<file path="src/rtl/lfsr_step_gen_if.sv">
// Button/step bundle between the push-button front panel and the step generator.
// The master side drives the raw active-low keys and receives the step pulse
// and mode indication; the generator itself is the slave.
interface lfsr_step_gen_if;
  logic key_n;
  logic mode_key_n;
  logic step;
  logic auto_mode;

  modport master (
    output key_n,
    output mode_key_n,
    input  step,
    input  auto_mode
  );

  modport slave (
    input  key_n,
    input  mode_key_n,
    output step,
    output auto_mode
  );
endinterface

</file>
<file path="src/rtl/lfsr_step_gen.sv">
// Step-pulse generator for the LFSR display stage: two debounced active-low
// buttons, manual single-step or periodic auto-step, mode toggled by a button.
//
// state     | meaning
// ----------+---------------------------------------------------------------
// ST_MANUAL | one step pulse per debounced step-key press (reset state)
// ST_AUTO   | step pulse every AUTO_DIV cycles, step-key presses ignored
module lfsr_step_gen #(
  parameter int DEBOUNCE_CYCLES = 500000,
  parameter int AUTO_DIV        = 25000000
) (
  input logic            clk,
  input logic            rst,
  lfsr_step_gen_if.slave bus
);
  localparam int CW = $clog2(DEBOUNCE_CYCLES + 1);
  localparam int DW = $clog2(AUTO_DIV);
  localparam logic [CW-1:0] CNT_LAST = CW'(DEBOUNCE_CYCLES - 1);
  localparam logic [DW-1:0] DIV_LAST = DW'(AUTO_DIV - 1);

  typedef enum logic {ST_MANUAL = 1'b0, ST_AUTO = 1'b1} state_t;

  // Bit 0 is the step key, bit 1 the mode key.
  logic [1:0]         raw_n;
  logic [1:0]         sync1_q, sync1_d;
  logic [1:0]         sync2_q, sync2_d;
  logic [1:0]         stable_q, stable_d;
  logic [1:0]         prev_q, prev_d;
  logic [1:0][CW-1:0] cnt_q, cnt_d;
  logic [1:0]         press;

  state_t        state_q, state_d;
  logic [DW-1:0] div_q, div_d;
  logic          auto_wrap;
  logic          step_q, step_d;
  logic          auto_mode_q, auto_mode_d;

  assign raw_n = {bus.mode_key_n, bus.key_n};

  // Synchronizers, debounce counters and press detection for both keys.
  always_comb begin
    sync1_d  = raw_n;
    sync2_d  = sync1_q;
    stable_d = stable_q;
    prev_d   = stable_q;
    cnt_d    = cnt_q;
    for (int i = 0; i < 2; i++) begin
      if (sync2_q[i] == stable_q[i]) begin
        cnt_d[i] = '0;
      end else if (cnt_q[i] == CNT_LAST) begin
        stable_d[i] = sync2_q[i];
        cnt_d[i]    = '0;
      end else begin
        cnt_d[i] = cnt_q[i] + CW'(1);
      end
    end
    // Released (1) to pressed (0) on the stable level; releases are ignored.
    press = prev_q & ~stable_q;
  end

  // Mode FSM next state: a mode press toggles between MANUAL and AUTO.
  always_comb begin
    state_d = state_q;
    if (press[1]) begin
      state_d = (state_q == ST_MANUAL) ? ST_AUTO : ST_MANUAL;
    end
  end

  // Auto divider: runs only while staying in AUTO, so it enters at 0 and
  // any partial period is dropped on exit (including the wrap edge itself).
  always_comb begin
    div_d     = '0;
    auto_wrap = 1'b0;
    if (state_q == ST_AUTO && !press[1]) begin
      if (div_q == DIV_LAST) begin
        auto_wrap = 1'b1;
      end else begin
        div_d = div_q + DW'(1);
      end
    end
  end

  // Outputs: manual pulse from a step press, auto pulse from a divider wrap.
  always_comb begin
    step_d      = ((state_q == ST_MANUAL) && press[0]) || auto_wrap;
    auto_mode_d = (state_d == ST_AUTO);
  end

  // All state registers; reset returns the keys to released and clears progress.
  always_ff @(posedge clk) begin
    if (rst) begin
      sync1_q     <= 2'b11;
      sync2_q     <= 2'b11;
      stable_q    <= 2'b11;
      prev_q      <= 2'b11;
      cnt_q       <= '0;
      state_q     <= ST_MANUAL;
      div_q       <= '0;
      step_q      <= 1'b0;
      auto_mode_q <= 1'b0;
    end else begin
      sync1_q     <= sync1_d;
      sync2_q     <= sync2_d;
      stable_q    <= stable_d;
      prev_q      <= prev_d;
      cnt_q       <= cnt_d;
      state_q     <= state_d;
      div_q       <= div_d;
      step_q      <= step_d;
      auto_mode_q <= auto_mode_d;
    end
  end

  assign bus.step      = step_q;
  assign bus.auto_mode = auto_mode_q;
endmodule

</file>
<file path="src/flat_wrapper.sv">
// flat-port wrapper written by rule: the top's interface ports become plain ports
module lfsr_step_gen_flat 
#(
  parameter int DEBOUNCE_CYCLES = 500000,
  parameter int AUTO_DIV        = 25000000
)
  (clk, rst, bus_key_n, bus_mode_key_n, bus_step, bus_auto_mode);
  lfsr_step_gen_if bus_i ();
  input logic clk;
  input logic rst;
  input wire logic [$bits(bus_i.key_n)-1:0] bus_key_n;
  input wire logic [$bits(bus_i.mode_key_n)-1:0] bus_mode_key_n;
  output wire logic [$bits(bus_i.step)-1:0] bus_step;
  output wire logic [$bits(bus_i.auto_mode)-1:0] bus_auto_mode;
  assign bus_i.key_n = bus_key_n;
  assign bus_i.mode_key_n = bus_mode_key_n;
  assign bus_step = bus_i.step;
  assign bus_auto_mode = bus_i.auto_mode;
  lfsr_step_gen #(.DEBOUNCE_CYCLES(DEBOUNCE_CYCLES), .AUTO_DIV(AUTO_DIV)) u_core (.clk(clk), .rst(rst), .bus(bus_i));
endmodule
</file>
<file path="config.mk">
export PLATFORM = ihp-sg13g2
export DESIGN_NAME = lfsr_step_gen_flat
export DESIGN_NICKNAME = d
export VERILOG_FILES = /design/src/rtl/lfsr_step_gen_if.sv /design/src/rtl/lfsr_step_gen.sv /design/src/flat_wrapper.sv
export SDC_FILE = /design/constraint.sdc
export NUM_CORES = 1
export LEC_CHECK = 0
export BUFFER_PORTS_ARGS = -buffer_cell sg13g2_buf_2
export CAP_MARGIN = 20
export CELL_PAD_IN_SITES_DETAIL_PLACEMENT = 1
export CELL_PAD_IN_SITES_GLOBAL_PLACEMENT = 1
export CORE_MARGIN = 18
export CORE_UTILIZATION = 30
export DETAILED_ROUTE_END_ITERATION = 7
export GPL_ROUTABILITY_DRIVEN = 0
export PLACE_DENSITY_LB_ADDON = 0.1
export SYNTH_ARGS = -nofsm -noshare
export SYNTH_HDL_FRONTEND = slang
export SYNTH_SLANG_ARGS = --single-unit
</file>
<file path="constraint.sdc">
create_clock -name clk -period 2.4 [get_ports clk]
set_input_delay 0.48 -clock clk [delete_from_list [all_inputs] [get_ports clk]]
set_output_delay 0.48 -clock clk [all_outputs]
set_load 0.02 [all_outputs]
</file>
==> results of run 1 <==
## metrics by stage
step	instance area [sq um]	utilization (%)	hold WS [ns]	std cells	total power, mW
finish	8230	35.5	0.282	495	3.09
global route	8230	35.5	0.303	495	3.19
CTS	8230	35.5	0.288	495	3.13
detailed placement	7440	32.1	0.276	471	1.67
global placement	7440	32.1	0.273	471	1.67
floorplan	7580	-	0.266	472	1.67
## area by class of cell
type | instances | area [sq um] | area share (%)
flip-flops and latches | 73 | 3580 | 43.5
inverters | 16 | 87.1 | 1.06
clock buffers | 17 | 749 | 9.10
multi-input cells | 288 | 3090 | 37.5
tie cells | 73 | 530 | 6.44
clock inverters | 7 | 38.1 | 0.463
repair buffers | 21 | 161 | 1.96
## worst min path at each step
stage	endpoint	from	cells after the start	slack, ns
floorplan	u_core.sync2_q[0]	u_core.sync1_q[0]	1	0.27
global placement	u_core.sync2_q[0]	u_core.sync1_q[0]	1	0.27
detailed placement	u_core.sync2_q[0]	u_core.sync1_q[0]	1	0.28
CTS	u_core.sync2_q[0]	u_core.sync1_q[0]	1	0.29
global route	u_core.sync2_q[0]	u_core.sync1_q[0]	1	0.30
finish	u_core.sync2_q[0]	u_core.sync1_q[0]	1	0.28
## critical path, cell delays in order (launching register included)
cell and delay [ns]:
dfrbpq_1 0.23, and4_1 0.19, buf_1 0.15, and3_2 0.19, and4_1 0.26, buf_1 0.20, nor3_1 0.08
## synthesized netlist by cell type
master	count	share of area (%)
tiehi	1	0.10
o21ai_1	19	2.4
nand3b_1	7	1.3
or4_1	3	0.62
and3_1	5	0.90
buf_1	8	0.82
nor3_1	19	2.4
or2_1	12	1.5
a21o_1	3	0.54
mux2_1	1	0.26
nand4_1	25	3.9
nand2b_1	6	0.77
a221oi_1	10	2.1
nor2b_1	4	0.51
buf_2	5	0.64
and2_1	10	1.3
and3_2	2	0.36
or3_1	6	1.1
nor4_1	16	2.5
dfrbpq_1	73	51
buf_4	2	0.41
buf_8	7	2.3
xor2_1	15	3.1
and4_1	12	2.5
inv_1	16	1.2
nor3_2	2	0.46
nor2_1	35	3.6
xnor2_1	29	6.0
nand3_1	19	2.4
nand2_1	17	1.7
nor4_2	1	0.31
a21oi_1	10	1.3
## power by group through the flow
| stage | registers, mW | clock network (mW) | logic (mW) |
|---|---|---|---|
| 2_1_floorplan | 1.65 | 0 | 0.0193 |
| 3_3_place_gp | 1.65 | 0 | 0.0219 |
| 3_5_place_dp | 1.65 | 0 | 0.0221 |
| 4_1_cts | 1.64 | 1.47 | 0.0222 |
| 5_1_grt | 1.64 | 1.52 | 0.0283 |
| 6_report | 1.64 | 1.43 | 0.0231 |
## layer usage
| metal | GRT usage [%] | up-vias | share of wire (%) |
|---|---|---|---|
| Metal4 | 0 | 0 | 0.68 |
| Metal5 | 0 | - | 0 |
| Metal2 | 11.9 | 1285 | 56 |
| Metal1 | - | 1594 | - |
| Metal3 | 7.32 | 24 | 43 |
## flip-flops by register name, indices dropped and copies added (netlist names)
| name | count |
|---|---|
| u_core.cnt_q | 38 |
| u_core.div_q | 25 |
| u_core.prev_d | 2 |
| u_core.prev_q | 2 |
| u_core.sync1_q | 2 |
| u_core.sync2_q | 2 |
| u_core.bus.step | 1 |
| u_core.state_q | 1 |
## cell families (layout without fill, tap and decap cells)
group,after synthesis,in the layout,synth area share [%]
other,1,73,0.103
AOI/OAI and AO/OA,42,42,6.33
and+or+nand+nor,201,201,28.1
muxes,1,1,0.257
xor gates and xnor gates,44,44,9.05
buffers and inverters,38,61,5.45
DFF,73,73,50.7
==> summary.md, run 1 <==
| Metric | Value |
|---|---|
| Total gr overflow | `0` |
| Routed Antenna Nets | `0` |
| Placement Setup Slack | `0.931 ns` |
| Cts bufs inserted | `17` |
| Unrepaired setup endpoints after global routing | `no` |
| Resize count post-CTS | `0` |
| Max Freq | `700 MHz` |
| Avg Vias per Cell | `5.86` |
| N_diodes | `0` |
| Cell area after synthesis | `0.00706 sq mm` |
| H-tree depth | `4` |
| Maximum net fanout on the critical path | `8` |
| Wire length on Metal3 | `4.87 mm` |
| Layout Nets | `494` |
| Power Dens Cells | `376 mW/mm^2` |
| Fin crit period | `1.43 ns` |
| Die width | `189 um` |
| Clk buf depth | `2` |
| First-pass GRT wire length | `19.2 mm` |
| CTS Sinks | `73` |
| CP arrival | `1.61 ns` |
| Number of max-fanout violations in the final report | `1` |
| Fillcell total | `1629` |
| Clk network pwr share | `46.3%` |
| Outcome | `finished, violations left` |
| Switch Pwr | `444 uW` |
| Core area | `0.0232 sq mm` |
| Worst setup path class | `reg2reg` |
| R2r setup slk | `0.97 ns` |
| Sequential share of the synthesized area | `50.7%` |
| Vias in the first global route | `3140` |
| Area grow syn2layout | `16.6%` |
| DR pass1 iterations | `4` |
| Routed via count | `2903` |
| Total Die Area | `0.0359 sq mm` |
| Reg power frac | `53.0%` |
| LEAKAGE | `925 nW` |
| Count of buffers from port buffering | `5` |
| Initial antenna violation count | `0` |
| Failing checks | `max-fanout violations` |
| Sw Ratio | `14.4%` |
| Crit path from | `u_core.div_q[0]` |
| HPWL after detailed placement | `8.28 mm` |
| Metal4 WL post-DR | `77 um` |
| Internal | `2.65 mW` |
| DRC viols | `0` |
| Worst setup EP type | `flop` |
| TritonCTS clock tree | `done` |
| Metal2 wire length | `6.32 mm` |
| Synth cell types | `32` |
| Clock skew | `0.0111 ns` |
| CP endpoint | `u_core.div_q[10]` |
| Yosys reg bits | `73` |
| Number of placed I/O pins | `6` |
| Max-cap viol count | `0` |
| CTS root buffer | `buf_8` |
| Post-CTS Hold Buffers | `0` |
| Combinational share of power | `0.7%` |
| Final period utilization | `59.5%` |
| FF-to-FF Start | `u_core.div_q[0]` |
| Final hold vios | `0` |
| Peak supply drop | `0.00718 V` |
| Worst Reg2Reg Path Length in Cells | `6` |
| Measured slew at the worst slew-check pin | `0.319 ns` |
| Worst Hold Class | `reg2reg` |
| Row count | `40` |
| Setup Fix Bufs, Post-CTS | `0` |
| Mapped Cells | `400` |
| Critical Path RT | `2.58 ns` |
| Most frequent cells in the layout | `dfrbpq_1 (73), tiehi (73), nor2_1 (35)` |
| Die H | `189 um` |
| Max-slew violations | `0` |
| Latest clock arrival within the worst-skew pair | `0.30 ns` |
| Initial Utilization | `30.5%` |
| Setup violators final | `0` |
| Share of cells above drive strength 1 | `5.45%` |
| Setup TNS Final | `0 ns` |
| Avg Synthesized Cell Area | `17.6 sq um` |
| CTS clk-pin slew, worst paths | `0.03 ns` |
| Crit start category | `flop` |
| Worst r2r dst | `u_core.div_q[10]` |
| Initial drt markers | `120` |
| Yosys warns | `1` |
| Rel. slew slack | `87.3%` |
| WL/cell | `22.8 um` |
| Post-route setup slack | `0.971 ns` |
| Largest net degree at the start of global routing | `17` |
| All-layer global routing usage | `4.68%` |
| Routed Wire Length | `11.3 mm` |
| Tap Count | `0` |
(Power assumes the default switching activity.)
==> inputs of run 2 (changes only) <==
- clock period: 2.4 -> 1.42 ns (I/O delays scaled with it)
==> run 2 against run 1 <==
  * The run still ends with max-fanout violations unresolved
  * Sequential share of layout area decreased by 0.48 points
  * First-iteration DRC count increased by 14%
  * Via count increased by 1.9%
  * Largest power group unchanged
==> summary.md, run 2 (synthesized netlist as in run 1, its figures left out) <==
| Metric | Value |
|---|---|
| Layout Nets | `504 (+2.0%)` |
| CP Cell Sequence | `and4_1 -> and3_2 -> and4_1 -> buf_2 -> a221oi_1` |
| Final period utilization | `89.8% (+30 points)` |
| DR pass1 iterations | `4 (unchanged)` |
| WL/cell | `22.5 um (-0.94%)` |
| Initial antenna violation count | `0 (unchanged)` |
| Setup TNS Final | `0 ns (unchanged)` |
| CTS clk-pin slew, worst paths | `0.03 ns (about the same)` |
| Clk buf depth | `2 (unchanged)` |
| Fin crit period | `1.27 ns (-0.154 ns)` |
| Top layer in use | `Metal4` |
| Routed via count | `2958 (+1.9%)` |
| Largest regs | `u_core.cnt_q (38), u_core.div_q (25)` |
| Worst setup path class | `reg2reg` |
| Maximum net fanout on the critical path | `7 (-1)` |
| Failing checks | `max-fanout violations` |
| R2r setup slk | `0.15 ns (-0.83 ns)` |
| Count of buffers from port buffering | `5 (unchanged)` |
| Worst stage delay on the critical path | `0.26 ns (about the same)` |
| Row count | `40 (unchanged)` |
| Final hold vios | `0 (unchanged)` |
| Metal2 wire length | `6.46 mm (+2.2%)` |
| Setup Fix Bufs, Post-CTS | `0 (unchanged)` |
| Placement Setup Slack | `0.139 ns (-0.792 ns)` |
| Power Dens Cells | `628 mW/mm^2 (+67%)` |
| Max FFs per register | `38 (unchanged)` |
| Die width | `189 um (unchanged)` |
| Crit-path leading delay family | `simple AND/OR/NAND/NOR gates` |
| Buf+Inv Stages, Crit Path | `1 (-1)` |
| Outcome | `finished, violations left` |
| Largest Register | `u_core.cnt_q` |
| Avg Vias per Cell | `5.86 (-0.12%)` |
| Total Die Area | `0.0359 sq mm (unchanged)` |
| Resize count post-CTS | `0 (unchanged)` |
| Worst Hold Class | `in2reg` |
| TritonCTS clock tree | `done` |
| Unrepaired setup endpoints after global routing | `no` |
| Area grow syn2layout | `17.9%` |
| Initial drt markers | `137 (+14%)` |
| CTS Sinks | `73 (unchanged)` |
| Initial Utilization | `30.5% (unchanged)` |
| Routed Antenna Nets | `0 (unchanged)` |
| HPWL after detailed placement | `8.36 mm (+1.0%)` |
| First-pass GRT wire length | `19.3 mm (+0.48%)` |
| Measured slew at the worst slew-check pin | `0.323 ns (+0.00412 ns)` |
| Largest net degree at the start of global routing | `17 (unchanged)` |
| Clock skew | `0.00790 ns (-0.00320 ns)` |
| CP max stage cell | `and4_1` |
| Peak supply drop | `0.00654 V (-8.9%)` |
| Number of placed I/O pins | `6 (unchanged)` |
| Routed Wire Length | `11.4 mm (+1.1%)` |
| Max Freq | `785 MHz (+12%)` |
| Rel. slew slack | `87.1% (-0.16 points)` |
| Number of max-fanout violations in the final report | `1 (unchanged)` |
| Crit start category | `flop` |
| Cts bufs inserted | `17 (unchanged)` |
| Latest clock arrival within the worst-skew pair | `0.30 ns (about the same)` |
| Tap Count | `0 (unchanged)` |
| Post-CTS Hold Buffers | `0 (unchanged)` |
| Total gr overflow | `0 (unchanged)` |
| Die H | `189 um (unchanged)` |
| Worst setup EP type | `flop` |
| Vias in the first global route | `3198 (+1.8%)` |
| CTS root buffer | `buf_8` |
| Setup violators final | `0 (unchanged)` |
| CP most frequent cell | `and4_1` |
| Critical Path RT | `1.58 ns (-1.00 ns)` |
| DRC viols | `0 (unchanged)` |
| LEAKAGE | `922 nW (-0.22%)` |
| Metal4 WL post-DR | `110 um (+43%)` |
| Wire length on Metal3 | `4.81 mm (-1.1%)` |
| N_diodes | `0 (unchanged)` |
| Post-route setup slack | `0.145 ns (-0.826 ns)` |
| All-layer global routing usage | `4.67% (-0.0054 points)` |
| H-tree depth | `4 (unchanged)` |
| Most frequent cells in the layout | `dfrbpq_1 (73), tiehi (73), nor2_1 (35)` |
| Core area | `0.0232 sq mm (unchanged)` |
| Max-cap viol count | `0 (unchanged)` |
| CP arrival | `1.44 ns (-0.17 ns)` |
| Max-slew violations | `0 (unchanged)` |
| Share of cells above drive strength 1 | `5.94% (+0.49 points)` |
## run 2: changes by cell type in the layout (fill, tap and decap cells not counted)
cell,before,now
buf_1,16,23
buf_2,5,7
buf_8,1,2
## run 2: layer usage
layer	vias to the layer above	track usage (%)
Metal4	0	0
Metal5	-	0
Metal1	1614	-
Metal2	1323	12.2
Metal3	21	7.05
## run 2: path summary, 6_finish.rpt
path,from,end,depth (start not counted)
setup / recovery,u_core.div_q[0],u_core.div_q[23],5
hold / removal,bus_mode_key_n,u_core.sync1_q[1],2
setup reg to reg,u_core.div_q[0],u_core.div_q[23],5
hold reg to reg,u_core.sync1_q[0],u_core.sync2_q[0],1
## run 2: layout make-up
type	count	area (sq um)
clock inverter	7	38.1
multi-input combinational	288	3090
sequential	73	3580
inverter	16	87.1
fill	1618	14800
tie	73	530
clock buffer	17	749
timing repair buffer	31	254
## run 2: power breakdown
group	total [mW]	internal, mW	switching (mW)
Clock	2.42	1.70	0.719
Combinational	0.0397	0.00804	0.0316
Sequential	2.77	2.76	0.00260
## run 2: through the flow
step                      hold WS (ns)  power (mW)  area [sq um]  util, %  cells
after floorplan                  0.266        2.82          7580        -    472
after global placement           0.271        2.83          7540     32.5    481
after detailed placement         0.273        2.83          7540     32.5    481
after CTS                        0.135        5.30          8320     35.9    505
after global routing             0.132        5.39          8320     35.9    505
final                            0.153        5.23          8320     35.9    505
